This run uses the ASAP7 PDK with modified .lib files. The gates' delay, capacitance and power values were changed, so the results differ from those of the original ASAP7. The other PDK files (.lef, .gds, wire RC) are unchanged.

## src/rtl/multicycle_ctrl.sv

```systemverilog
// multicycle_ctrl: IF/ID/EX/MEM/WB control FSM for an RV32I-subset multicycle datapath.
// Define CTRL_ILLEGAL_TRAP_EN to halt on illegal instructions; otherwise they retire as NOPs.
module multicycle_ctrl #(
    parameter logic [31:0] NOP_INSTR = 32'h00000013
) (
    input  logic        clk,
    input  logic        rst,
    input  logic [31:0] instr,
    input  logic        iReady,
    input  logic        dReady,
    input  logic        Zero,
    output logic [31:0] instrOut,
    output logic        PCSrc,
    output logic        ALUSrc,
    output logic        RegWrite,
    output logic        MemToReg,
    output logic        loadPC,
    output logic [3:0]  ALUCtrl,
    output logic        MemRead,
    output logic        MemWrite,
`ifdef CTRL_ILLEGAL_TRAP_EN
    output logic        illegal,
`endif
    output logic [2:0]  state
);
    localparam logic [3:0] ALU_AND = 4'b0000, ALU_OR  = 4'b0001, ALU_ADD = 4'b0010,
                           ALU_XOR = 4'b0100, ALU_SUB = 4'b0110, ALU_SLT = 4'b0111,
                           ALU_SRL = 4'b1000, ALU_SLL = 4'b1001, ALU_SRA = 4'b1010;

    typedef enum logic [2:0] {
        S_IF  = 3'd0,
        S_ID  = 3'd1,
        S_EX  = 3'd2,
        S_MEM = 3'd3,
`ifdef CTRL_ILLEGAL_TRAP_EN
        S_HALT = 3'd5,
`endif
        S_WB  = 3'd4
    } state_t;

    state_t      state_q, state_d;
    logic [31:0] ir;
    logic        zero_q;
    logic [3:0]  func_op, alu_op;
    logic [6:0]  opcode, f7;
    logic [2:0]  f3;
    logic        alt, is_r, is_i, r_ok, i_ok, is_lw, is_sw, is_beq, is_mem, exec;

    assign opcode = ir[6:0];
    assign f3     = ir[14:12];
    assign f7     = ir[31:25];
    assign alt    = f7 == 7'b0100000;
    assign is_r   = opcode == 7'b0110011;
    assign is_i   = opcode == 7'b0010011;
    assign is_lw  = opcode == 7'b0000011 && f3 == 3'b010;
    assign is_sw  = opcode == 7'b0100011 && f3 == 3'b010;
    assign is_beq = opcode == 7'b1100011 && f3 == 3'b000;
    assign is_mem = is_lw || is_sw;
    // funct3=011 (SLTU/SLTIU) has no ALU code, so it is rejected along with bad funct7 patterns
    assign r_ok   = is_r && f3 != 3'b011 &&
                    (f7 == 7'd0 || (alt && (f3 == 3'b000 || f3 == 3'b101)));
    assign i_ok   = is_i && f3 != 3'b011 &&
                    (f3 == 3'b001 ? f7 == 7'd0 : f3 == 3'b101 ? (f7 == 7'd0 || alt) : 1'b1);

    always_comb begin
        case (f3)
            3'b000:  func_op = (is_r && alt) ? ALU_SUB : ALU_ADD;
            3'b001:  func_op = ALU_SLL;
            3'b010:  func_op = ALU_SLT;
            3'b100:  func_op = ALU_XOR;
            3'b101:  func_op = alt ? ALU_SRA : ALU_SRL;
            3'b110:  func_op = ALU_OR;
            default: func_op = ALU_AND;
        endcase
    end

    assign alu_op = is_beq ? ALU_SUB : (r_ok || i_ok) ? func_op : ALU_ADD;

    always_comb begin
        state_d = state_q;
        case (state_q)
            S_IF:    state_d = iReady ? S_ID : S_IF;
`ifdef CTRL_ILLEGAL_TRAP_EN
            S_ID:    state_d = (r_ok || i_ok || is_mem || is_beq) ? S_EX : S_HALT;
            S_HALT:  state_d = S_HALT;
`else
            S_ID:    state_d = S_EX;
`endif
            S_EX:    state_d = S_MEM;
            S_MEM:   state_d = (is_mem && !dReady) ? S_MEM : S_WB;
            S_WB:    state_d = S_IF;
            default: state_d = S_IF;
        endcase
    end

    always_ff @(posedge clk or negedge rst) begin
        if (!rst) begin
            state_q <= S_IF;
            ir      <= NOP_INSTR;
            zero_q  <= 1'b0;
        end else begin
            state_q <= state_d;
            if (state_q == S_IF && iReady) ir <= instr;
            if (state_q == S_EX) zero_q <= Zero;
        end
    end

    // all outputs are Moore-decoded, so async reset clears them without a clock edge
    assign exec     = state_q == S_EX || state_q == S_MEM || state_q == S_WB;
    assign instrOut = ir;
    assign state    = state_q;
    assign ALUSrc   = exec && (i_ok || is_mem);
    assign ALUCtrl  = exec ? alu_op : 4'b0000;
    assign MemRead  = state_q == S_MEM && is_lw;
    assign MemWrite = state_q == S_MEM && is_sw;
    assign MemToReg = (state_q == S_MEM || state_q == S_WB) && is_lw;
    assign RegWrite = state_q == S_WB && (r_ok || i_ok || is_lw) && ir[11:7] != 5'd0;
    assign loadPC   = state_q == S_WB;
    assign PCSrc    = state_q == S_WB && is_beq && zero_q;
`ifdef CTRL_ILLEGAL_TRAP_EN
    assign illegal  = state_q == S_HALT;
`endif
endmodule

```

## config.mk

```make
export PLATFORM = asap7
export DESIGN_NAME = multicycle_ctrl
export DESIGN_NICKNAME = d
export VERILOG_FILES = /design/src/rtl/multicycle_ctrl.sv
export SDC_FILE = /design/constraint.sdc
export NUM_CORES = 1
export LEC_CHECK = 0
export BUFFER_PORTS_ARGS = -buffer_cell BUFx2_ASAP7_75t_R
export CORE_MARGIN = 0.5
export CORE_UTILIZATION = 50
export CORNER = WC
export CTS_CLUSTER_DIAMETER = 5
export DETAILED_ROUTE_END_ITERATION = 10
export PLACE_DENSITY = 0.81
export REMOVE_ABC_BUFFERS = 1
export SKIP_LAST_GASP = 1
export SYNTH_ARGS = -nofsm -noshare
export SYNTH_HDL_FRONTEND = slang
export SYNTH_SLANG_ARGS = --single-unit
export WC_NLDM_LIB_FILES = /design/modified/asap7sc7p5t_AO_RVT_SS_nldm_211120.lib /design/modified/asap7sc7p5t_INVBUF_RVT_SS_nldm_220122.lib /design/modified/asap7sc7p5t_OA_RVT_SS_nldm_211120.lib /design/modified/asap7sc7p5t_SIMPLE_RVT_SS_nldm_211120.lib /design/modified/asap7sc7p5t_SEQ_RVT_SS_nldm_220123.lib
```

## constraint.sdc

```tcl
# times in ps, capacitances in fF
create_clock -name clk -period 673 [get_ports clk]
set_clock_uncertainty 15 [all_clocks]
set_input_delay 134.6 -clock clk [delete_from_list [all_inputs] [get_ports clk]]
set_output_delay 134.6 -clock clk [all_outputs]
set_load 1 [all_outputs]
```

## asap7_excerpts/config.mk

```make
# From asap7/config.mk (excerpt)
# A value set with ?= is a default, which the design's own settings replace.
export DONT_USE_CELLS          = *x1p*_ASAP7* *xp*_ASAP7*
export DONT_USE_CELLS          += SDF* ICG*
export PLACE_DENSITY ?= 0.60
export MIN_ROUTING_LAYER       ?= M2
export MIN_CLK_ROUTING_LAYER   ?= M4
export MAX_ROUTING_LAYER       ?= M7
```

## asap7_excerpts/tech.lef

```lef
# From asap7/lef/asap7_tech_1x_201209.lef (excerpt)
LAYER M1
  TYPE ROUTING ;
  DIRECTION VERTICAL ;
  PITCH 0.036 ;
  WIDTH 0.018 ;
END M1
LAYER M2
  TYPE ROUTING ;
  DIRECTION HORIZONTAL ;
  WIDTH 0.018 ;
  PITCH 0.045 0.036 ;
END M2
LAYER M3
  TYPE ROUTING ;
  DIRECTION VERTICAL ;
  PITCH 0.036 ;
  WIDTH 0.018 ;
END M3
LAYER M4
  TYPE ROUTING ;
  DIRECTION HORIZONTAL ;
  PITCH 0.048 ;
  WIDTH 0.024 ;
END M4
LAYER M5
  TYPE ROUTING ;
  DIRECTION VERTICAL ;
  PITCH 0.048 ;
  WIDTH 0.024 ;
END M5
LAYER M6
  TYPE ROUTING ;
  DIRECTION HORIZONTAL ;
  PITCH 0.064 ;
  WIDTH 0.032 ;
END M6
LAYER M7
  TYPE ROUTING ;
  DIRECTION VERTICAL ;
  PITCH 0.064 ;
  WIDTH 0.032 ;
  TYPE ROUTING ;
  DIRECTION VERTICAL ;
END M7
# From asap7/lef/asap7sc7p5t_28_R_1x_220121a.lef (excerpt)
SITE asap7sc7p5t
  CLASS CORE ;
  SIZE 0.054 BY 0.270 ;
END asap7sc7p5t
```

## asap7_excerpts/setRC.tcl

```tcl
# From asap7/setRC.tcl (excerpt)
# Resistance in kohm and capacitance in fF, per um of wire. Final timing uses extracted values instead.
set_layer_rc -layer M2 -resistance 4.62311E-02 -capacitance 1.84542E-01
set_layer_rc -layer M3 -resistance 3.63251E-02 -capacitance 1.53955E-01
set_layer_rc -layer M4 -resistance 2.03083E-02 -capacitance 1.89434E-01
set_layer_rc -layer M5 -resistance 1.93005E-02 -capacitance 1.71593E-01
set_layer_rc -layer M6 -resistance 1.18619E-02 -capacitance 1.76146E-01
set_layer_rc -layer M7 -resistance 1.25311E-02 -capacitance 1.47030E-01
set_wire_rc -signal -resistance 3.23151E-02 -capacitance 1.73323E-01
set_wire_rc -clock -resistance 5.13971E-02 -capacitance 1.44549E-01
```

## asap7_excerpts/modified/cells.lib

```liberty
/* Modified .lib (not the original ASAP7 values) */
/* Excerpt of the modified library that the flow read. Cells: for some kinds of gate, the type with
   the most total area after synthesis (run 1). Some cells of the worst setup path after synthesis
   (run 1) are included. Delay tables are given for some arcs of that path, cut to the rows and
   columns near its slews and loads. Further tables are examples, with their first few index points
   only. Units and nominal conditions, the same in each file, are given once. Everything else is
   left out. */
/* /design/modified/asap7sc7p5t_AO_RVT_SS_nldm_211120.lib (modified) */
library (asap7sc7p5t_AO_RVT_SS_nldm_211120) {
  delay_model : table_lookup;
  capacitive_load_unit (1,ff);
  leakage_power_unit : "1pW";
  time_unit : "1ps";
  voltage_unit : "1V";
  input_threshold_pct_fall : 50;
  input_threshold_pct_rise : 50;
  nom_voltage : 0.63;
  output_threshold_pct_fall : 50;
  output_threshold_pct_rise : 50;
  slew_lower_threshold_pct_fall : 10;
  slew_lower_threshold_pct_rise : 10;
  slew_upper_threshold_pct_fall : 90;
  slew_upper_threshold_pct_rise : 90;
  lu_table_template (delay_template_7x7_x1) {
    variable_1 : input_net_transition;
    variable_2 : total_output_net_capacitance;
  }
  power_lut_template (power_template_7x7_x1) {
    variable_1 : input_transition_time;
    variable_2 : total_output_net_capacitance;
  }
  cell (AO21x1_ASAP7_75t_R) {
    area : 0.08748;
    leakage_power () {
      value : 2425.27;
    }
    pin (Y) {
      direction : output;
      function : "(A1 * A2) + (B)";
      internal_power () {
        related_pin : "B";
        when : "(!A1 * !A2)";
        rise_power (power_template_7x7_x1) {
          index_1 ("5, 10");
          index_2 ("0.72, 1.44, 2.88");
          values ( \
            "0.101558, 0.104889, 0.107436", \
            "0.0986161, 0.102077, 0.104863" \
          );
        }
      }
    }
    pin (A1) {
      direction : input;
      capacitance : 0.637987;
      rise_capacitance : 0.637987;
      fall_capacitance : 0.628754;
    }
    pin (A2) {
      direction : input;
      capacitance : 0.655032;
      rise_capacitance : 0.654737;
      fall_capacitance : 0.655032;
    }
    pin (B) {
      direction : input;
      capacitance : 0.656135;
      rise_capacitance : 0.651423;
      fall_capacitance : 0.656135;
    }
  }
  cell (AO21x2_ASAP7_75t_R) {
    area : 0.10206;
    pin (Y) {
      direction : output;
      function : "(A1 * A2) + (B)";
      timing () {
        related_pin : "A1";
        timing_sense : positive_unate;
        timing_type : combinational;
        cell_fall (delay_template_7x7_x1) {
          index_1 ("10, 20, 40");
          index_2 ("1.44, 2.88, 5.76");
          values ( \
            "51.7518, 58.7905, 70.6239", \
            "55.3431, 62.545, 74.3051", \
            "63.939, 71.3441, 82.7561" \
          );
        }
      }
    }
    pin (A1) {
      direction : input;
      capacitance : 0.638542;
      rise_capacitance : 0.638542;
      fall_capacitance : 0.62995;
    }
    pin (A2) {
      direction : input;
      capacitance : 0.656811;
      rise_capacitance : 0.656811;
      fall_capacitance : 0.656682;
    }
    pin (B) {
      direction : input;
      capacitance : 0.657557;
      rise_capacitance : 0.652902;
      fall_capacitance : 0.657557;
    }
  }
}
/* /design/modified/asap7sc7p5t_INVBUF_RVT_SS_nldm_220122.lib (modified) */
library (asap7sc7p5t_INVBUF_RVT_SS_nldm_211120) {
  lu_table_template (delay_template_7x7_x1) {
    variable_1 : input_net_transition;
    variable_2 : total_output_net_capacitance;
  }
  cell (BUFx2_ASAP7_75t_R) {
    area : 0.0729;
    leakage_power () {
      value : 2885.43;
    }
    pin (Y) {
      direction : output;
      function : "A";
      timing () {
        related_pin : "A";
        timing_sense : positive_unate;
        timing_type : combinational;
        cell_rise (delay_template_7x7_x1) {
          index_1 ("5, 10");
          index_2 ("1.44, 2.88");
          values ( \
            "28.5563, 34.7546", \
            "30.7759, 37.002" \
          );
        }
      }
    }
    pin (A) {
      direction : input;
      capacitance : 0.44572;
      rise_capacitance : 0.44572;
      fall_capacitance : 0.44561;
    }
  }
  cell (INVx1_ASAP7_75t_R) {
    area : 0.04374;
    leakage_power () {
      value : 933.449;
    }
    pin (Y) {
      direction : output;
      function : "!A";
    }
    pin (A) {
      direction : input;
      capacitance : 0.711882;
      rise_capacitance : 0.711882;
      fall_capacitance : 0.711078;
    }
  }
  cell (INVx5_ASAP7_75t_R) {
    area : 0.10206;
    pin (Y) {
      direction : output;
      function : "!A";
      timing () {
        related_pin : "A";
        timing_sense : negative_unate;
        timing_type : combinational;
        cell_fall (delay_template_7x7_x1) {
          index_1 ("80, 160");
          index_2 ("2.88, 5.76");
          values ( \
            "30.3683, 40.3541", \
            "40.6942, 54.7079" \
          );
        }
      }
    }
    pin (A) {
      direction : input;
      capacitance : 3.31828;
      rise_capacitance : 3.31828;
      fall_capacitance : 3.31478;
    }
  }
}
/* /design/modified/asap7sc7p5t_OA_RVT_SS_nldm_211120.lib (modified) */
library (asap7sc7p5t_OA_RVT_SS_nldm_211120) {
  lu_table_template (delay_template_7x7_x1) {
    variable_1 : input_net_transition;
    variable_2 : total_output_net_capacitance;
  }
  cell (OA211x2_ASAP7_75t_R) {
    area : 0.11664;
    leakage_power () {
      value : 2491.64;
    }
    pin (Y) {
      direction : output;
      function : "(A1 * B * C) + (A2 * B * C)";
      timing () {
        related_pin : "A1";
        timing_sense : positive_unate;
        timing_type : combinational;
        cell_fall (delay_template_7x7_x1) {
          index_1 ("10, 20, 40, 80");
          index_2 ("1.44, 2.88, 5.76");
          values ( \
            "74.4477, 83.5431, 98.0027", \
            "77.8169, 86.9023, 101.263", \
            "84.7603, 93.8529, 108.31", \
            "98.289, 107.469, 122.002" \
          );
        }
      }
    }
    pin (A1) {
      direction : input;
      capacitance : 0.597324;
      rise_capacitance : 0.594071;
      fall_capacitance : 0.597324;
    }
    pin (A2) {
      direction : input;
      capacitance : 0.635452;
      rise_capacitance : 0.635452;
      fall_capacitance : 0.634858;
    }
    pin (B) {
      direction : input;
      capacitance : 0.481723;
      rise_capacitance : 0.481723;
      fall_capacitance : 0.475114;
    }
    pin (C) {
      direction : input;
      capacitance : 0.495206;
      rise_capacitance : 0.495206;
      fall_capacitance : 0.486115;
    }
  }
}
/* /design/modified/asap7sc7p5t_SIMPLE_RVT_SS_nldm_211120.lib (modified) */
library (asap7sc7p5t_SIMPLE_RVT_SS_nldm_211120) {
  lu_table_template (delay_template_7x7_x1) {
    variable_1 : input_net_transition;
    variable_2 : total_output_net_capacitance;
  }
  power_lut_template (power_template_7x7_x1) {
    variable_1 : input_transition_time;
    variable_2 : total_output_net_capacitance;
  }
  cell (AND3x1_ASAP7_75t_R) {
    area : 0.08748;
    leakage_power () {
      value : 1145.93;
    }
    pin (Y) {
      direction : output;
      function : "(A * B * C)";
      timing () {
        related_pin : "A";
        timing_sense : positive_unate;
        timing_type : combinational;
        cell_rise (delay_template_7x7_x1) {
          index_1 ("5, 10, 20");
          index_2 ("0.72, 1.44, 2.88");
          values ( \
            "30.0976, 35.5728, 45.0714", \
            "31.2337, 36.6766, 46.2024", \
            "33.8379, 39.2968, 48.8159" \
          );
        }
      }
    }
    pin (A) {
      direction : input;
      capacitance : 0.565128;
      rise_capacitance : 0.563457;
      fall_capacitance : 0.565128;
    }
    pin (B) {
      direction : input;
      capacitance : 0.526467;
      rise_capacitance : 0.526467;
      fall_capacitance : 0.517044;
    }
    pin (C) {
      direction : input;
      capacitance : 0.525653;
      rise_capacitance : 0.525653;
      fall_capacitance : 0.514409;
    }
  }
  cell (NAND2x1_ASAP7_75t_R) {
    area : 0.08748;
    leakage_power () {
      value : 1152.49;
    }
    pin (Y) {
      direction : output;
      function : "(!A) + (!B)";
      timing () {
        related_pin : "A";
        timing_sense : negative_unate;
        timing_type : combinational;
        cell_rise (delay_template_7x7_x1) {
          index_1 ("5, 10, 20");
          index_2 ("0.72, 1.44, 2.88");
          values ( \
            "12.9827, 17.0994, 25.1592", \
            "14.4088, 18.5608, 26.6541", \
            "17.4771, 21.6039, 29.6974" \
          );
        }
      }
    }
    pin (A) {
      direction : input;
      capacitance : 1.13763;
      rise_capacitance : 1.13763;
      fall_capacitance : 1.09768;
    }
    pin (B) {
      direction : input;
      capacitance : 1.13707;
      rise_capacitance : 1.13695;
      fall_capacitance : 1.13707;
    }
  }
  cell (NOR2x1_ASAP7_75t_R) {
    area : 0.08748;
    leakage_power () {
      value : 1893.54;
    }
    pin (Y) {
      direction : output;
      function : "(!A * !B)";
      timing () {
        related_pin : "A";
        timing_sense : negative_unate;
        timing_type : combinational;
        cell_rise (delay_template_7x7_x1) {
          index_1 ("5, 10, 20");
          index_2 ("0.72, 1.44");
          values ( \
            "19.3831, 25.8468", \
            "21.6518, 28.1633", \
            "25.5791, 32.1393" \
          );
        }
      }
      internal_power () {
        related_pin : "B";
        rise_power (power_template_7x7_x1) {
          index_1 ("5, 10, 20");
          index_2 ("0.72, 1.44");
          values ( \
            "0.128925, 0.130802", \
            "0.125469, 0.127719", \
            "0.12268, 0.124511" \
          );
        }
      }
    }
    pin (A) {
      direction : input;
      capacitance : 1.09064;
      rise_capacitance : 1.05919;
      fall_capacitance : 1.09064;
    }
    pin (B) {
      direction : input;
      capacitance : 1.10856;
      rise_capacitance : 1.10856;
      fall_capacitance : 1.10656;
    }
  }
  cell (OR3x1_ASAP7_75t_R) {
    area : 0.08748;
    leakage_power () {
      value : 937.357;
    }
    pin (Y) {
      direction : output;
      function : "(A) + (B) + (C)";
      timing () {
        related_pin : "C";
        timing_sense : positive_unate;
        timing_type : combinational;
        cell_fall (delay_template_7x7_x1) {
          index_1 ("20, 40");
          index_2 ("0.72, 1.44");
          values ( \
            "45.364, 50.7746", \
            "48.9623, 54.3664" \
          );
        }
      }
    }
    pin (A) {
      direction : input;
      capacitance : 0.598605;
      rise_capacitance : 0.598605;
      fall_capacitance : 0.597799;
    }
    pin (B) {
      direction : input;
      capacitance : 0.556884;
      rise_capacitance : 0.549697;
      fall_capacitance : 0.556884;
    }
    pin (C) {
      direction : input;
      capacitance : 0.557452;
      rise_capacitance : 0.547714;
      fall_capacitance : 0.557452;
    }
  }
  cell (TIEHIx1_ASAP7_75t_R) {
    area : 0.04374;
    leakage_power () {
      value : 1.17366;
    }
    pin (H) {
      direction : output;
      function : "1";
    }
  }
  cell (XNOR2x2_ASAP7_75t_R) {
    area : 0.16038;
    leakage_power () {
      value : 2459.97;
    }
    pin (Y) {
      direction : output;
      function : "(A * B) + (!A * !B)";
      timing () {
        related_pin : "A";
        timing_sense : positive_unate;
        timing_type : combinational;
        when : "B";
        cell_rise (delay_template_7x7_x1) {
          index_1 ("5, 10");
          index_2 ("1.44, 2.88");
          values ( \
            "41.2492, 48.8617", \
            "42.961, 50.5763" \
          );
        }
      }
    }
    pin (A) {
      direction : input;
      capacitance : 0.947301;
      rise_capacitance : 0.946446;
      fall_capacitance : 0.947301;
    }
    pin (B) {
      direction : input;
      capacitance : 0.901731;
      rise_capacitance : 0.901731;
      fall_capacitance : 0.81233;
    }
  }
}
/* /design/modified/asap7sc7p5t_SEQ_RVT_SS_nldm_220123.lib (modified) */
library (asap7sc7p5t_SEQ_RVT_SS_nldm_220123) {
  lu_table_template (delay_template_7x7) {
    variable_1 : input_net_transition;
    variable_2 : total_output_net_capacitance;
  }
  power_lut_template (passive_power_template_7x1) {
    variable_1 : input_transition_time;
  }
  cell (DFFASRHQNx1_ASAP7_75t_R) {
    area : 0.37908;
    leakage_power () {
      value : 5646.19;
    }
    pin (QN) {
      direction : output;
      function : "IQN";
      timing () {
        related_pin : "CLK";
        timing_sense : non_unate;
        timing_type : rising_edge;
        cell_rise (delay_template_7x7) {
          index_1 ("5, 10");
          index_2 ("2.88, 5.76, 11.52, 23.04");
          values ( \
            "126.132, 155.141, 205.572, 302.093", \
            "128.54, 157.548, 207.983, 304.507" \
          );
        }
      }
    }
    pin (CLK) {
      direction : input;
      capacitance : 0.577196;
      rise_capacitance : 0.577196;
      fall_capacitance : 0.576417;
      internal_power () {
        when : "(!D * !RESETN * !SETN * !QN)";
        rise_power (passive_power_template_7x1) {
          index_1 ("5, 10");
          values ( \
            "0.2059, 0.204375" \
          );
        }
      }
    }
    pin (D) {
      direction : input;
      capacitance : 0.701989;
      rise_capacitance : 0.701989;
      fall_capacitance : 0.693852;
    }
    pin (RESETN) {
      direction : input;
      capacitance : 0.936353;
      rise_capacitance : 0.936353;
      fall_capacitance : 0.932418;
    }
    pin (SETN) {
      direction : input;
      capacitance : 1.36513;
      rise_capacitance : 1.36513;
      fall_capacitance : 1.36445;
    }
    ff (IQN,IQNN) {
      clear : "!SETN";
      clocked_on : "CLK";
      next_state : "!D";
      preset : "!RESETN";
    }
  }
}
```

Results with the modified .lib:
# Yosys cells after proc, flatten, opt, wreduce, memory -nomap -nowiden
# Index checks and enable logic that the tools add are counted.
# word_totals
regBits	36
latch_bits	0
ramBits	0
romBits	0
inputBits	37
output_inout_bits	46
n_memories	0
# classes
n_addsub	0
multipliers	0
div_mod_pow	0
order_cmp	0
eq_ne	16
shifts	0
mux	11
n_bitwise	0
reduce_logical	34
# ops
operator	count
4-bit one-hot mux with 6 select lines	1
7-bit by 6-bit == test with 1-bit output, second input constant	3
1-bit logical AND	19
3-bit == test, second input constant	4
4-bit 2-to-1 mux	3
3-bit one-hot mux with 4 select lines	1
1-bit logical OR	10
3-bit by 2-bit == test with 1-bit output, second input constant	3
7-bit by 2-bit == test with 1-bit output, second input constant	1
7-bit by 5-bit == test with 1-bit output, second input constant	1
7-bit == test, second input constant	1
7-bit logical NOT	1
3-bit by 1-bit == test with 1-bit output, second input constant	2
3-bit logical NOT	2
3-bit 2-to-1 mux	2
5-bit nonzero test	1
1-bit 2-to-1 mux	3
3-bit by 2-bit != test with 1-bit output, second input constant	1
2-bit 2-to-1 mux	1
1-bit logical NOT	1

# Longest topological paths before layout
# Gate-level depths: netlist (run 1).
# depth
depth_word	9
ltp_mapped	6

# Worst setup path after synthesis (run 1)
# OpenSTA, ideal clock, no wires.
# synth_timing
kind	flip-flop to output port
startpoint	register ir[14], in the netlist instrOut[14]
endpoint	output ALUCtrl[2]
t_arrival_ps	478.2
t_required_ps	523.4
path_slack_ps	45.2
stages_incl_launch_ff	6
path_buffers	0
cell_sequence	DFFASRHQNx1 INVx5 OA211x2 OR3x1 AO21x2 OA211x2
# synth_between
elab_chain_len	9
word_cells_on_any_way	22
classes_between	6 x eq/ne; 6 x mux; 10 x reduce/logical
# synth_lines
element	line	text
from (decl)	42	logic [31:0] ir;
from (signal assigned)	103	if (state_q == S_IF && iReady) ir <= instr;
3-bit == test or 3-bit logical NOT (tied branches)	--	
1-bit logical OR	61	(f7 == 7'd0 || (alt && (f3 == 3'b000 || f3 == 3'b101)));
1-bit logical AND	61	
1-bit logical OR	61	
1-bit logical AND	60	assign r_ok = is_r && f3 != 3'b011 &&
1-bit logical OR	77	assign alu_op = is_beq ? ALU_SUB : (r_ok || i_ok) ? func_op : ALU_ADD;
4-bit 2-to-1 mux	77	
4-bit 2-to-1 mux (*)	77	
4-bit 2-to-1 mux (*)	113	assign ALUCtrl = exec ? alu_op : 4'b0000;
to (decl)	18	output logic [3:0] ALUCtrl,
# Mark *: on every way between the ends. The rest lies on a longest branch, timed or not.

# Final worst setup path (run 1)
# layout_timing
startpoint	register ir[27], in the netlist instrOut[27]
endpoint	output RegWrite
# layout_between
elab_chain_len	9
word_cells_on_any_way	13
classes_between	1 x eq/ne; 2 x mux; 10 x reduce/logical
# layout_lines
element	line	text
7-bit by 6-bit == test with 1-bit output or 7-bit logical NOT (tied branches)	52, 61, 63	
1-bit logical OR	63	(f3 == 3'b001 ? f7 == 7'd0 : f3 == 3'b101 ? (f7 == 7'd0 || alt) : 1'b1);
1-bit 2-to-1 mux (2 in a row)	63	
1-bit logical AND	62	assign i_ok = is_i && f3 != 3'b011 &&
1-bit logical OR (*) (2 in a row)	117	assign RegWrite = state_q == S_WB && (r_ok || i_ok || is_lw) && ir[11:7] != 5'd0;
1-bit logical AND (*) (2 in a row)	117	
to (decl)	15	output logic RegWrite,
# Marks and branches as above.

# The excerpt's cells in the synthesized netlist (run 1)
# synth_cell_usage
cell	count	area_um2
DFFASRHQNx1	36	13.647
AO21x1	36	3.149
NOR2x1	33	2.887
INVx1	39	1.706
AND3x1	11	0.962
OA211x2	4	0.467
BUFx2	6	0.437
NAND2x1	3	0.262
OR3x1	3	0.262
XNOR2x2	1	0.160
AO21x2	1	0.102
INVx5	1	0.102
TIEHIx1	1	0.044
other types (11)	31	3.266
all cells	206	27.454

# Slew, load and delay along the worst setup path after synthesis (run 1)
# OpenSTA, ideal clock, no wires.
# synth_launch
kind	flip-flop to output port
launch_clock_arrival_ps	0.0
# synth_path_arcs
cell	pins	edge_in_out	input_slew_ps	load_fF	cell_delay_ps	t_out_ps
DFFASRHQNx1	CLK->QN	rise->rise	0.0	6.31	157.5	157.5
INVx5	A->Y	rise->fall	140.6	3.18	39.6	197.1
OA211x2	A1->Y	fall->fall	47.0	0.56	81.5	278.6
OR3x1	C->Y	fall->fall	29.8	1.26	51.2	329.8
AO21x2	A1->Y	fall->fall	24.2	3.55	67.1	396.9
OA211x2	A1->Y	fall->fall	38.1	1.00	81.3	478.2
# synth_capture
t_arrival_ps	478.2
t_required_ps	523.4
path_slack_ps	45.2

Results with the modified .lib:
==> results of run 1 <==
## worst max-delay path by stage
stage | depth (start not counted) | end | slack [ps]
5_1_grt | 6 | RegWrite | -92
6_report | 6 | RegWrite | -71
4_1_cts | 7 | RegWrite | -73
3_5_place_dp | 6 | RegWrite | 10
2_1_floorplan | 2 | instrOut[0]$_DFFE_PN1P_ | -122
3_3_place_gp | 6 | RegWrite | 18
## worst max-delay path: stages (launching register included)
cell and delay [ps]:
DFFASRHQNx1 143, AND4x2 39, OA211x2 82, OR3x1 53, AO21x2 65, OA211x2 78
BUFx3 40
## power by group
part           internal, mW  switching [mW]
sequential           0.0828          0.0219
combinational        0.0812          0.0836
clock                0.0110          0.0181
## stage by stage
step           TNS, ps  worst slack, ps  hold slack (ps)
2_1_floorplan    -3383             -122             63.9
3_3_place_gp         0             18.2              136
3_5_place_dp         0             10.5              135
4_1_cts           -328            -73.5             18.9
5_1_grt           -480            -91.7             12.2
6_report          -314            -71.5             17.0
## Yosys cell counts (all sizes together)
cell type and n:
AOI21 2, TIEHI 1, INV 41, OR3 3, DFFASRHQN 36, OR4 1, AND5 6, BUF 9
OR2 1, AO21 37, NOR2 33, NAND2 3, XNOR2 1, OA211 4, AND2 8, OA21 4
AND3 11, AND4 5
## cell families after synthesis
kind of cell / count (synthesis) / share of synthesized area [%]
AND/OR/NAND/NOR: 71 / 23.7
buffers and inverters: 50 / 9.98
other: 1 / 0.159
XOR/XNOR: 1 / 0.584
flip-flops: 36 / 49.7
AO/OA/AOI/OAI: 47 / 15.9
## repair_timing
| action | 4_1_cts | 5_1_grt |
|---|---|---|
| pin swaps | 8 | 9 |
| endpoints found under the setup margin | 9 | 7 |
| hold buffers | 0 | 0 |
| gates resized for setup | 9 | 4 |
| setup buffers | 5 | 7 |
## registers in the layout (all words and copies together), names as in the netlist
| register | flops |
|---|---|
| instrOut | 32 |
| state | 3 |
| zero_q | 1 |
## final cells by class
class / instances / area, µm²
Inverter: 41 / 1.90
Fill cell: 294 / 14.4
Multi-Input combinational cell: 119 / 11.2
Timing Repair Buffer: 107 / 8.50
Tap cell: 54 / 1.57
Sequential cell: 36 / 13.6
Tie cell: 36 / 1.57
Clock buffer: 7 / 0.773
## per-layer routing
metal | wire (µm) | up-vias | global-route usage (%) | part of all wire [%]
M2 | 195 | 1146 | 21.4 | 37
M4 | 56 | 45 | 3.92 | 11
M1 | - | 904 | - | -
M6 | 0 | 0 | 0 | 0
M7 | 0 | - | 0 | 0
M3 | 252 | 161 | 18.3 | 47
M5 | 27 | 0 | 3.46 | 5.1
==> flow_summary.html, run 1 <==
<table>
<tr><th>Metric</th><th>Value</th></tr>
<tr><th colspan="2">Global route</th></tr>
<tr><td>Pin count of the biggest net entering global routing</td><td>66</td></tr>
<tr><td>Global-route usage over all layers</td><td>9.56%</td></tr>
<tr><td>Wire length of the first global-routing pass</td><td>855 µm</td></tr>
<tr><td>Leftover overflow at the end of global routing</td><td>0</td></tr>
<tr><td>Vias in the first global route</td><td>2148</td></tr>
<tr><th colspan="2">Status</th></tr>
<tr><td>Violated checks</td><td>negative setup slack</td></tr>
<tr><td>Run status</td><td>complete, but fails checks</td></tr>
<tr><th colspan="2">Placed design</th></tr>
<tr><td>Buffers on Ports</td><td>82</td></tr>
<tr><td>Number of instances in the placed design</td><td>381</td></tr>
<tr><td>Routability-driven placement congestion ratio</td><td>0.583</td></tr>
<tr><td>Post-DP Area</td><td>36.9 µm²</td></tr>
<tr><td>Detailed Place HPWL</td><td>396 µm</td></tr>
<tr><th colspan="2">Routing</th></tr>
<tr><td>First-pass iteration count of the detailed router</td><td>2</td></tr>
<tr><td>Final routed wirelength across all metal layers</td><td>531 µm</td></tr>
<tr><td>1st-iter DRT viols</td><td>30</td></tr>
<tr><td>Vias</td><td>2256</td></tr>
<tr><td>DR DRC count</td><td>0</td></tr>
<tr><td>Remaining number of nets flagged by the antenna check after routing</td><td>0</td></tr>
<tr><td>WL/cell</td><td>1.33 µm</td></tr>
<tr><td>Detailed-route vias per instance</td><td>5.64</td></tr>
<tr><th colspan="2">Final layout</th></tr>
<tr><td>Commonest non-fill, non-tap cell in the layout</td><td>BUFx2</td></tr>
<tr><td>Finished Core Util</td><td>73.2%</td></tr>
<tr><td>Commonest cells after routing, fill and taps aside</td><td>BUFx2, INVx1, AO21x1, DFFASRHQNx1, TIEHIx1</td></tr>
<tr><td>Ant. Diodes</td><td>0</td></tr>
<tr><td>Final cell count without fillers</td><td>400</td></tr>
<tr><td>Fraction of layout instances using a drive strength above 1</td><td>40.8%</td></tr>
<tr><td>Net count reported at finish</td><td>383</td></tr>
<tr><td>Area growth from synthesis to layout</td><td>42.7%</td></tr>
<tr><td>Post-route cell area</td><td>39.2 µm²</td></tr>
<tr><th colspan="2">Clock tree</th></tr>
<tr><td>H-tree depth</td><td>2</td></tr>
<tr><td>CTS buffer count</td><td>5</td></tr>
<tr><td>TritonCTS clock tree</td><td>built</td></tr>
<tr><td>Clock slew seen by the registers of the worst setup and hold paths</td><td>69 ps</td></tr>
<tr><td>Deepest clock path buffer count</td><td>2</td></tr>
<tr><td>Clock insertion delay at the later pin of the skew report</td><td>93 ps</td></tr>
<tr><td>Sinks on the clock net</td><td>36</td></tr>
<tr><td>CTS root buf</td><td>BUFx2</td></tr>
<tr><th colspan="2">Setup path</th></tr>
<tr><td>WP data required</td><td>523 ps</td></tr>
<tr><td>Crit Path Max Fanout</td><td>3</td></tr>
<tr><td>Worst R2R Path Depth</td><td>7</td></tr>
<tr><td>Path type of the worst setup path</td><td>flip-flop to primary output</td></tr>
<tr><td>Reg2Reg Launch Point</td><td>instrOut[14]$_DFFE_PN0P_</td></tr>
<tr><td>Reg2reg end</td><td>state[1]$_DFF_PN0_</td></tr>
<tr><td>Crit path launch</td><td>instrOut[27]$_DFFE_PN0P_</td></tr>
<tr><td>Setup crit end kind</td><td>primary output</td></tr>
<tr><td>Endpoint arrival time on the critical path</td><td>595 ps</td></tr>
<tr><td>Worst setup SP type</td><td>flip-flop</td></tr>
<tr><td>Register-to-register setup slack</td><td>156 ps</td></tr>
<tr><th colspan="2">STA</th></tr>
<tr><td>Number of slew-limit violations in the final report</td><td>0</td></tr>
<tr><td>Endpoints failing hold</td><td>0</td></tr>
<tr><td>Final critical delay including setup and external delays</td><td>744 ps</td></tr>
<tr><td>Period utilisation layout</td><td>111%</td></tr>
<tr><td>Setup repair after global routing missed its margin</td><td>yes</td></tr>
<tr><td>Worst slew pin tran</td><td>246 ps</td></tr>
<tr><td>Worst slew margin relative to its limit</td><td>23.2%</td></tr>
<tr><td>Peak clock frequency supported by timing</td><td>1340 MHz</td></tr>
<tr><td>Final setup vio count</td><td>5</td></tr>
<tr><td>Setup WS post-layout</td><td>-71.5 ps</td></tr>
<tr><th colspan="2">Power and ir drop</th></tr>
<tr><td>Pwr per Cell Area</td><td>7640 nW/µm²</td></tr>
<tr><td>VDD IR max</td><td>1.67 mV</td></tr>
<tr><td>Total power</td><td>0.299 mW</td></tr>
<tr><td>Static Leakage</td><td>553 nW</td></tr>
<tr><th colspan="2">Min path</th></tr>
<tr><td>Worst min path class</td><td>input port to asynchronous set/reset pin</td></tr>
<tr><th colspan="2">Synth</th></tr>
<tr><td>Number of distinct library cells after synthesis</td><td>24</td></tr>
<tr><td>Summed instance area of the synthesized netlist</td><td>27.5 µm²</td></tr>
<tr><td>Most area-consuming cells after synthesis</td><td>DFFASRHQNx1, AO21x1, NOR2x1, INVx1, AND3x1</td></tr>
<tr><td>Share of the synthesized area in the top cell type</td><td>49.7%</td></tr>
<tr><td>Synth Instances</td><td>206</td></tr>
<tr><td>Synthesis Warnings</td><td>1</td></tr>
<tr><td>Yosys reg bits</td><td>36</td></tr>
<tr><td>Yosys top cell by area</td><td>DFFASRHQNx1</td></tr>
<tr><td>Portion of the post-synthesis area used by sequential elements</td><td>49.7%</td></tr>
<tr><td>Synthesized area per cell</td><td>0.133 µm²</td></tr>
<tr><th colspan="2">Floorplan</th></tr>
<tr><td>Io pins</td><td>83</td></tr>
<tr><td>Floorplan Core Area</td><td>53.5 µm²</td></tr>
<tr><td>Row Count</td><td>27</td></tr>
<tr><td>Chip Width</td><td>8.41 µm</td></tr>
<tr><td>Area enclosed by the die boundary</td><td>70.7 µm²</td></tr>
<tr><td>Initial core utilization</td><td>51.3%</td></tr>
<tr><td>Die span in y</td><td>8.41 µm</td></tr>
<tr><th colspan="2">Flow run</th></tr>
<tr><td>Max-capacitance violation count</td><td>0</td></tr>
</table>
No activity file was read; power rests on OpenSTA's default activity.
==> inputs of run 2 (changes only) <==
--- a/config.mk
+++ b/config.mk
@@ -11,9 +11,8 @@
 export CORNER = WC
 export CTS_CLUSTER_DIAMETER = 5
 export DETAILED_ROUTE_END_ITERATION = 10
-export PLACE_DENSITY = 0.81
+export PLACE_DENSITY = 0.77
 export REMOVE_ABC_BUFFERS = 1
-export SKIP_LAST_GASP = 1
 export SYNTH_ARGS = -nofsm -noshare
 export SYNTH_HDL_FRONTEND = slang
 export SYNTH_SLANG_ARGS = --single-unit
==> constraint.sdc (replaced) <==
# times in ps, capacitances in fF
create_clock -name clk -period 673 [get_ports clk]
set_clock_uncertainty 15 [all_clocks]
set_input_delay 134.6 -clock clk [delete_from_list [all_inputs] [get_ports clk]]
set_output_delay 134.6 -clock clk [all_outputs]
set_load 2 [all_outputs]
Results with the modified .lib:
==> run 2 against run 1 <==
  * Cell count up 1.8%
  * First-iteration DRC count stayed put
  * Highest routed layer unchanged
  * Critical path type unchanged
  * Sequential share of layout area decreased by 0.82 points
  * Global-route usage rose by 0.32 points
  * Critical endpoint unchanged
  * The flow still finishes with violations (negative setup slack)
  * Via count is 0.53% higher
  * Clock-buffer cell count fell by 1
  * Total power is 6.0% higher
  * Largest power group unchanged
==> flow_summary.html, run 2 (synthesis results as in run 1) <==
<table>
<tr><th>Metric</th><th>Value</th></tr>
<tr><th colspan="2">STA</th></tr>
<tr><td>Worst slew margin relative to its limit</td><td>23.6%</td></tr>
<tr><td>Final setup vio count</td><td>7</td></tr>
<tr><td>Worst slew pin tran</td><td>244 ps</td></tr>
<tr><td>Setup WS post-layout</td><td>-82.6 ps</td></tr>
<tr><td>Peak clock frequency supported by timing</td><td>1320 MHz</td></tr>
<tr><td>Setup repair after global routing missed its margin</td><td>yes</td></tr>
<tr><td>Worst hold margin</td><td>32.6 ps</td></tr>
<tr><td>Period utilisation layout</td><td>112%</td></tr>
<tr><td>Number of slew-limit violations in the final report</td><td>0</td></tr>
<tr><td>Final critical delay including setup and external delays</td><td>756 ps</td></tr>
<tr><td>Fin Setup TNS</td><td>-371 ps</td></tr>
<tr><td>Endpoints failing hold</td><td>0</td></tr>
<tr><th colspan="2">Routing</th></tr>
<tr><td>WL/cell</td><td>1.34 µm</td></tr>
<tr><td>DR DRC count</td><td>0</td></tr>
<tr><td>Remaining number of nets flagged by the antenna check after routing</td><td>0</td></tr>
<tr><td>Vias</td><td>2268</td></tr>
<tr><td>Final routed wirelength across all metal layers</td><td>546 µm</td></tr>
<tr><td>WL M4</td><td>65 µm</td></tr>
<tr><td>Length of routed wiring on M2</td><td>192 µm</td></tr>
<tr><td>First-pass iteration count of the detailed router</td><td>2</td></tr>
<tr><td>Detailed-route vias per instance</td><td>5.57</td></tr>
<tr><td>1st-iter DRT viols</td><td>30</td></tr>
<tr><td>M3 wire len</td><td>264 µm</td></tr>
<tr><th colspan="2">Setup path</th></tr>
<tr><td>Cell seen most often among critical-path stages</td><td>OA211x2</td></tr>
<tr><td>Worst setup SP type</td><td>flip-flop</td></tr>
<tr><td>Path type of the worst setup path</td><td>flip-flop to primary output</td></tr>
<tr><td>Crit path buffers/inverters</td><td>1</td></tr>
<tr><td>Family of cells with the greatest summed delay on the critical path</td><td>compound AO/OA/AOI/OAI gates</td></tr>
<tr><td>WP data required</td><td>523 ps</td></tr>
<tr><td>Crit Path Max Fanout</td><td>4</td></tr>
<tr><td>Largest stage delay, worst path</td><td>149 ps</td></tr>
<tr><td>Slowest-stage cell, CP</td><td>DFFASRHQNx1</td></tr>
<tr><td>Setup crit end kind</td><td>primary output</td></tr>
<tr><td>Cell-by-cell trace of the critical path</td><td>AND4x2 -&gt; OA211x2 -&gt; OR3x1 -&gt; AO21x2 -&gt; OA211x2 -&gt; BUFx3</td></tr>
<tr><td>Endpoint arrival time on the critical path</td><td>606 ps</td></tr>
<tr><th colspan="2">Power and ir drop</th></tr>
<tr><td>Static Leakage</td><td>588 nW</td></tr>
<tr><td>VDD IR max</td><td>1.76 mV</td></tr>
<tr><td>Pwr per Cell Area</td><td>7900 nW/µm²</td></tr>
<tr><th colspan="2">Clock tree</th></tr>
<tr><td>Clock slew seen by the registers of the worst setup and hold paths</td><td>80 ps</td></tr>
<tr><td>TritonCTS clock tree</td><td>built</td></tr>
<tr><td>H-tree depth</td><td>2</td></tr>
<tr><td>CTS root buf</td><td>BUFx2</td></tr>
<tr><td>Clock insertion delay at the later pin of the skew report</td><td>97 ps</td></tr>
<tr><td>Cts hold-fix bufs</td><td>0</td></tr>
<tr><td>Sinks on the clock net</td><td>36</td></tr>
<tr><td>CTS buffer count</td><td>5</td></tr>
<tr><td>Deepest clock path buffer count</td><td>2</td></tr>
<tr><th colspan="2">Final layout</th></tr>
<tr><td>Max reg flops</td><td>32</td></tr>
<tr><td>Fraction of layout instances using a drive strength above 1</td><td>41.6%</td></tr>
<tr><td>Commonest non-fill, non-tap cell in the layout</td><td>BUFx2</td></tr>
<tr><td>Net count reported at finish</td><td>389</td></tr>
<tr><td>Area growth from synthesis to layout</td><td>46.2%</td></tr>
<tr><td>Post-route cell area</td><td>40.1 µm²</td></tr>
<tr><td>Commonest cells after routing, fill and taps aside</td><td>BUFx2, INVx1, AO21x1, DFFASRHQNx1, TIEHIx1</td></tr>
<tr><td>Finished Core Util</td><td>74.9%</td></tr>
<tr><td>Total area of sequential cells</td><td>13.6 µm²</td></tr>
<tr><td>Number of fill cells</td><td>334</td></tr>
<tr><td>Ant. Diodes</td><td>0</td></tr>
<tr><td>Area taken by multi-input logic gates</td><td>11.4 µm²</td></tr>
<tr><th colspan="2">Global route</th></tr>
<tr><td>Leftover overflow at the end of global routing</td><td>0</td></tr>
<tr><td>Vias in the first global route</td><td>2168</td></tr>
<tr><td>M3 track utilization from global routing</td><td>19.5%</td></tr>
<tr><td>Global-route usage over all layers</td><td>9.88%</td></tr>
<tr><td>GR M4 Demand/Resource</td><td>4.10%</td></tr>
<tr><td>Wire length of the first global-routing pass</td><td>873 µm</td></tr>
<tr><td>Grt peak-use layer</td><td>M2</td></tr>
<tr><td>Routing usage on M2</td><td>21.5%</td></tr>
<tr><td>Pin count of the biggest net entering global routing</td><td>37</td></tr>
<tr><th colspan="2">Flow run</th></tr>
<tr><td>Max-capacitance violation count</td><td>0</td></tr>
<tr><th colspan="2">Floorplan</th></tr>
<tr><td>Chip Width</td><td>8.41 µm</td></tr>
<tr><td>Io pins</td><td>83</td></tr>
<tr><td>Die span in y</td><td>8.41 µm</td></tr>
<tr><td>Initial core utilization</td><td>51.3%</td></tr>
<tr><td>Floorplan Core Area</td><td>53.5 µm²</td></tr>
<tr><td>Area enclosed by the die boundary</td><td>70.7 µm²</td></tr>
<tr><td>Row Count</td><td>27</td></tr>
<tr><th colspan="2">Status</th></tr>
<tr><td>Run status</td><td>complete, but fails checks</td></tr>
<tr><td>Violated checks</td><td>negative setup slack</td></tr>
<tr><th colspan="2">Min path</th></tr>
<tr><td>Worst min path class</td><td>input port to asynchronous set/reset pin</td></tr>
<tr><th colspan="2">Placed design</th></tr>
<tr><td>Detailed Place HPWL</td><td>422 µm</td></tr>
<tr><td>Routability-driven placement congestion ratio</td><td>0.582</td></tr>
<tr><td>Post-DP Area</td><td>37.4 µm²</td></tr>
<tr><td>Buffers on Ports</td><td>82</td></tr>
</table>
run 2: path summary, 6_finish.rpt:
kind / start / end / slack (ps) / depth (start not counted)
setup / recovery: instrOut[31]$_DFFE_PN0P_ / RegWrite / -83 / 6
hold / removal: rst / instrOut[24]$_DFFE_PN0P_ / 33 / 1
setup reg to reg: state[2]$_DFF_PN0_ / instrOut[1]$_DFFE_PN1P_ / 150 / 3
hold reg to reg: zero_q$_DFFE_PN0P_ / zero_q$_DFFE_PN0P_ / 132 / 2
max in group asynchronous: rst / instrOut[4]$_DFFE_PN1P_ / 470 / 1
min in group clk: instr[18] / instrOut[18]$_DFFE_PN0P_ / 39 / 2
run 2: repair_timing:
| action | CTS | global route |
|---|---|---|
| pin swaps | 7 | 8 |
| setup endpoints to repair | 9 | 9 |
| setup buffers | 8 | 6 |
| hold endpoints to repair | 0 | 0 |
| resized for setup | 6 | 8 |
| cloned | 0 | 0 |
run 2: cell type report:
| cell class | instances | area share [%] |
|---|---|---|
| multi-input cells | 119 | 28.5 |
| repair buffers | 113 | 23.0 |
| clock inverters | 2 | 0.400 |
| clock buffers | 6 | 1.56 |
| flip-flops and latches | 36 | 34.0 |
| tie cells | 36 | 3.92 |
| inverters | 41 | 4.65 |
| well taps | 54 | 3.92 |
run 2: where the power goes:
group / internal (mW) / total (mW) / switching (mW) / leakage, nW
clock network: 0.00973 / 0.0305 / 0.0208 / 19.1
logic: 0.0851 / 0.182 / 0.0969 / 450
registers: 0.0829 / 0.104 / 0.0211 / 119
run 2: layer usage:
metal  up-vias  share of wire, %
M1         917                 -
M2        1139                35
M3         168                48
M4          44                12
M5           0               4.4
M6           0                 0
M7           -                 0
run 2: stage by stage:
step | power (mW) | setup slack (ps) | std cells
after floorplan | 0.232 | -122 | 232
after global placement | 0.274 | 17.1 | 385
after detailed placement | 0.276 | 9.88 | 385
after CTS | 0.312 | -78.0 | 401
after global routing | 0.329 | -102 | 407
final | 0.317 | -82.6 | 407
==> inputs of run 3 (changes only) <==
--- a/config.mk
+++ b/config.mk
@@ -7,12 +7,14 @@
 export LEC_CHECK = 0
 export BUFFER_PORTS_ARGS = -buffer_cell BUFx2_ASAP7_75t_R
 export CORE_MARGIN = 0.5
-export CORE_UTILIZATION = 50
+export CORE_UTILIZATION = 51
 export CORNER = WC
+export CTS_BUF_LIST = BUFx8_ASAP7_75t_R
 export CTS_CLUSTER_DIAMETER = 5
 export DETAILED_ROUTE_END_ITERATION = 10
-export PLACE_DENSITY = 0.77
+export PLACE_DENSITY = 0.79
 export REMOVE_ABC_BUFFERS = 1
+export SKIP_CTS_REPAIR_TIMING = 1
 export SYNTH_ARGS = -nofsm -noshare
 export SYNTH_HDL_FRONTEND = slang
 export SYNTH_SLANG_ARGS = --single-unit
Results with the modified .lib:
==> run 3 against run 2 <==
  * The run still ends with negative setup slack unresolved
  * Critical path depth grew 1
  * Cell area shrank 4.4%
  * Worst hold slack gained 34 ps
==> flow_summary.html, run 3 (synthesis results as in run 1) <==
<table>
<tr><th>Metric</th><th>Value</th></tr>
<tr><th colspan="2">Setup path</th></tr>
<tr><td>Path type of the worst setup path</td><td>flip-flop to primary output</td></tr>
<tr><td>Endpoint arrival time on the critical path</td><td>571 ps</td></tr>
<tr><td>Crit Path Max Fanout</td><td>5</td></tr>
<tr><td>Setup crit end kind</td><td>primary output</td></tr>
<tr><td>Worst setup SP type</td><td>flip-flop</td></tr>
<tr><td>Reg2Reg Launch Point</td><td>instrOut[13]$_DFFE_PN0P_</td></tr>
<tr><td>Reg2reg end</td><td>state[1]$_DFF_PN0_</td></tr>
<tr><td>Worst R2R Path Depth</td><td>4</td></tr>
<tr><td>Register-to-register setup slack</td><td>154 ps</td></tr>
<tr><td>WP data required</td><td>523 ps</td></tr>
<tr><th colspan="2">Clock tree</th></tr>
<tr><td>Sinks on the clock net</td><td>36</td></tr>
<tr><td>Clock insertion delay at the later pin of the skew report</td><td>80 ps</td></tr>
<tr><td>Deepest clock path buffer count</td><td>2</td></tr>
<tr><td>TritonCTS clock tree</td><td>built</td></tr>
<tr><td>Clock slew seen by the registers of the worst setup and hold paths</td><td>29 ps</td></tr>
<tr><td>H-tree depth</td><td>2</td></tr>
<tr><td>CTS buffer count</td><td>5</td></tr>
<tr><td>CTS root buf</td><td>BUFx8</td></tr>
<tr><th colspan="2">Final layout</th></tr>
<tr><td>Area growth from synthesis to layout</td><td>39.7%</td></tr>
<tr><td>Commonest cells after routing, fill and taps aside</td><td>BUFx2, INVx1, AO21x1, DFFASRHQNx1, TIEHIx1</td></tr>
<tr><td>Max reg flops</td><td>32</td></tr>
<tr><td>Number of fill cells</td><td>317</td></tr>
<tr><td>Net count reported at finish</td><td>372</td></tr>
<tr><td>Commonest non-fill, non-tap cell in the layout</td><td>BUFx2</td></tr>
<tr><td>Ant. Diodes</td><td>0</td></tr>
<tr><td>Fraction of layout instances using a drive strength above 1</td><td>37.8%</td></tr>
<tr><th colspan="2">Global route</th></tr>
<tr><td>Wire length of the first global-routing pass</td><td>831 µm</td></tr>
<tr><td>Global-route usage over all layers</td><td>9.65%</td></tr>
<tr><td>Pin count of the biggest net entering global routing</td><td>66</td></tr>
<tr><td>Vias in the first global route</td><td>2078</td></tr>
<tr><td>Leftover overflow at the end of global routing</td><td>0</td></tr>
<tr><th colspan="2">Status</th></tr>
<tr><td>Violated checks</td><td>negative setup slack</td></tr>
<tr><td>Run status</td><td>complete, but fails checks</td></tr>
<tr><th colspan="2">STA</th></tr>
<tr><td>Worst slew margin relative to its limit</td><td>17.1%</td></tr>
<tr><td>Number of slew-limit violations in the final report</td><td>0</td></tr>
<tr><td>Setup repair after global routing missed its margin</td><td>yes</td></tr>
<tr><td>Peak clock frequency supported by timing</td><td>1390 MHz</td></tr>
<tr><td>Worst hold margin</td><td>66.7 ps</td></tr>
<tr><td>Period utilisation layout</td><td>107%</td></tr>
<tr><td>Final critical delay including setup and external delays</td><td>721 ps</td></tr>
<tr><td>Fin Setup TNS</td><td>-227 ps</td></tr>
<tr><td>Final setup vio count</td><td>7</td></tr>
<tr><td>Worst slew pin tran</td><td>265 ps</td></tr>
<tr><td>Setup WS post-layout</td><td>-47.9 ps</td></tr>
<tr><td>Endpoints failing hold</td><td>0</td></tr>
<tr><th colspan="2">Placed design</th></tr>
<tr><td>Detailed Place HPWL</td><td>387 µm</td></tr>
<tr><td>Buffers on Ports</td><td>82</td></tr>
<tr><td>Routability-driven placement congestion ratio</td><td>0.585</td></tr>
<tr><td>Worst slack after detailed placement</td><td>27.2 ps</td></tr>
<tr><th colspan="2">Power and ir drop</th></tr>
<tr><td>Pwr per Cell Area</td><td>8090 nW/µm²</td></tr>
<tr><td>Total power</td><td>0.310 mW</td></tr>
<tr><td>VDD IR max</td><td>1.75 mV</td></tr>
<tr><td>Static Leakage</td><td>529 nW</td></tr>
<tr><th colspan="2">Routing</th></tr>
<tr><td>1st-iter DRT viols</td><td>53</td></tr>
<tr><td>DR DRC count</td><td>0</td></tr>
<tr><td>Length of routed wiring on M2</td><td>181 µm</td></tr>
<tr><td>Final routed wirelength across all metal layers</td><td>510 µm</td></tr>
<tr><td>M3 wire len</td><td>237 µm</td></tr>
<tr><td>Remaining number of nets flagged by the antenna check after routing</td><td>0</td></tr>
<tr><td>WL/cell</td><td>1.31 µm</td></tr>
<tr><td>Vias</td><td>2235</td></tr>
<tr><td>First-pass iteration count of the detailed router</td><td>3</td></tr>
<tr><td>WL M4</td><td>61 µm</td></tr>
<tr><td>Detailed-route vias per instance</td><td>5.73</td></tr>
<tr><th colspan="2">Floorplan</th></tr>
<tr><td>Die span in y</td><td>8.34 µm</td></tr>
<tr><td>Row Count</td><td>27</td></tr>
<tr><td>Initial core utilization</td><td>51.7%</td></tr>
<tr><td>Area enclosed by the die boundary</td><td>69.5 µm²</td></tr>
<tr><td>Chip Width</td><td>8.34 µm</td></tr>
<tr><td>Io pins</td><td>83</td></tr>
<tr><td>Floorplan Core Area</td><td>53.1 µm²</td></tr>
<tr><th colspan="2">Min path</th></tr>
<tr><td>Worst min path class</td><td>input port to asynchronous set/reset pin</td></tr>
<tr><th colspan="2">Flow run</th></tr>
<tr><td>Max-capacitance violation count</td><td>0</td></tr>
</table>
==> run 3: per-stage QoR <==
| stage | util [%] | instances | instance area (µm²) |
|---|---|---|---|
| floorplan | - | 232 | 28.1 |
| global placement | 69.2 | 380 | 36.8 |
| detailed placement | 69.2 | 380 | 36.8 |
| CTS | 71.5 | 388 | 38.0 |
| global route | 72.2 | 390 | 38.3 |
| finish | 72.2 | 390 | 38.3 |
==> run 3: routing by layer <==
layer | share of wire, % | vias to the layer above | global-route usage (%)
M1 | - | 883 | -
M2 | 35 | 1149 | 20.6
M3 | 46 | 157 | 18.4
M4 | 12 | 46 | 4.31
M5 | 5.9 | 0 | 4.44
M6 | 0 | 0 | 0
M7 | 0 | - | 0
==> run 3: cell type report <==
cell class | instances | area [µm²] | share of cell area (%)
flip-flops and latches | 36 | 13.6 | 35.6
multi-input cells | 119 | 11.0 | 28.7
repair buffers | 96 | 7.46 | 19.5
inverters | 41 | 1.87 | 4.87
well taps | 54 | 1.57 | 4.11
tie cells | 36 | 1.57 | 4.11
clock buffers | 6 | 1.05 | 2.74
clock inverters | 2 | 0.146 | 0.380
==> run 3: how the worst max path moves through the flow <==
stage	start	slack (ps)	end	cells past startpoint
floorplan	state[2]$_DFF_PN0_	-122	instrOut[0]$_DFFE_PN1P_	2
finish	instrOut[14]$_DFFE_PN0P_	-48	RegWrite	7
CTS	instrOut[14]$_DFFE_PN0P_	-68	RegWrite	7
detailed placement	instrOut[14]$_DFFE_PN0P_	27	RegWrite	7
global route	instrOut[14]$_DFFE_PN0P_	-62	RegWrite	7
global placement	instrOut[14]$_DFFE_PN0P_	28	RegWrite	7
==> run 3: worst max-delay path: stages, from the launching register on <==
cell         delay, ps
DFFASRHQNx1        114
BUFx6f              45
XNOR2x2             71
AO21x1              43
AND5x1              33
AO21x2              62
OA211x2             80
BUFx3               42
==> run 3: power by group <==
group	leakage [nW]	total (mW)	switching (mW)	internal, mW
Combinational	377	0.167	0.0904	0.0762
Sequential	119	0.105	0.0220	0.0832
Clock	33.1	0.0380	0.0205	0.0175
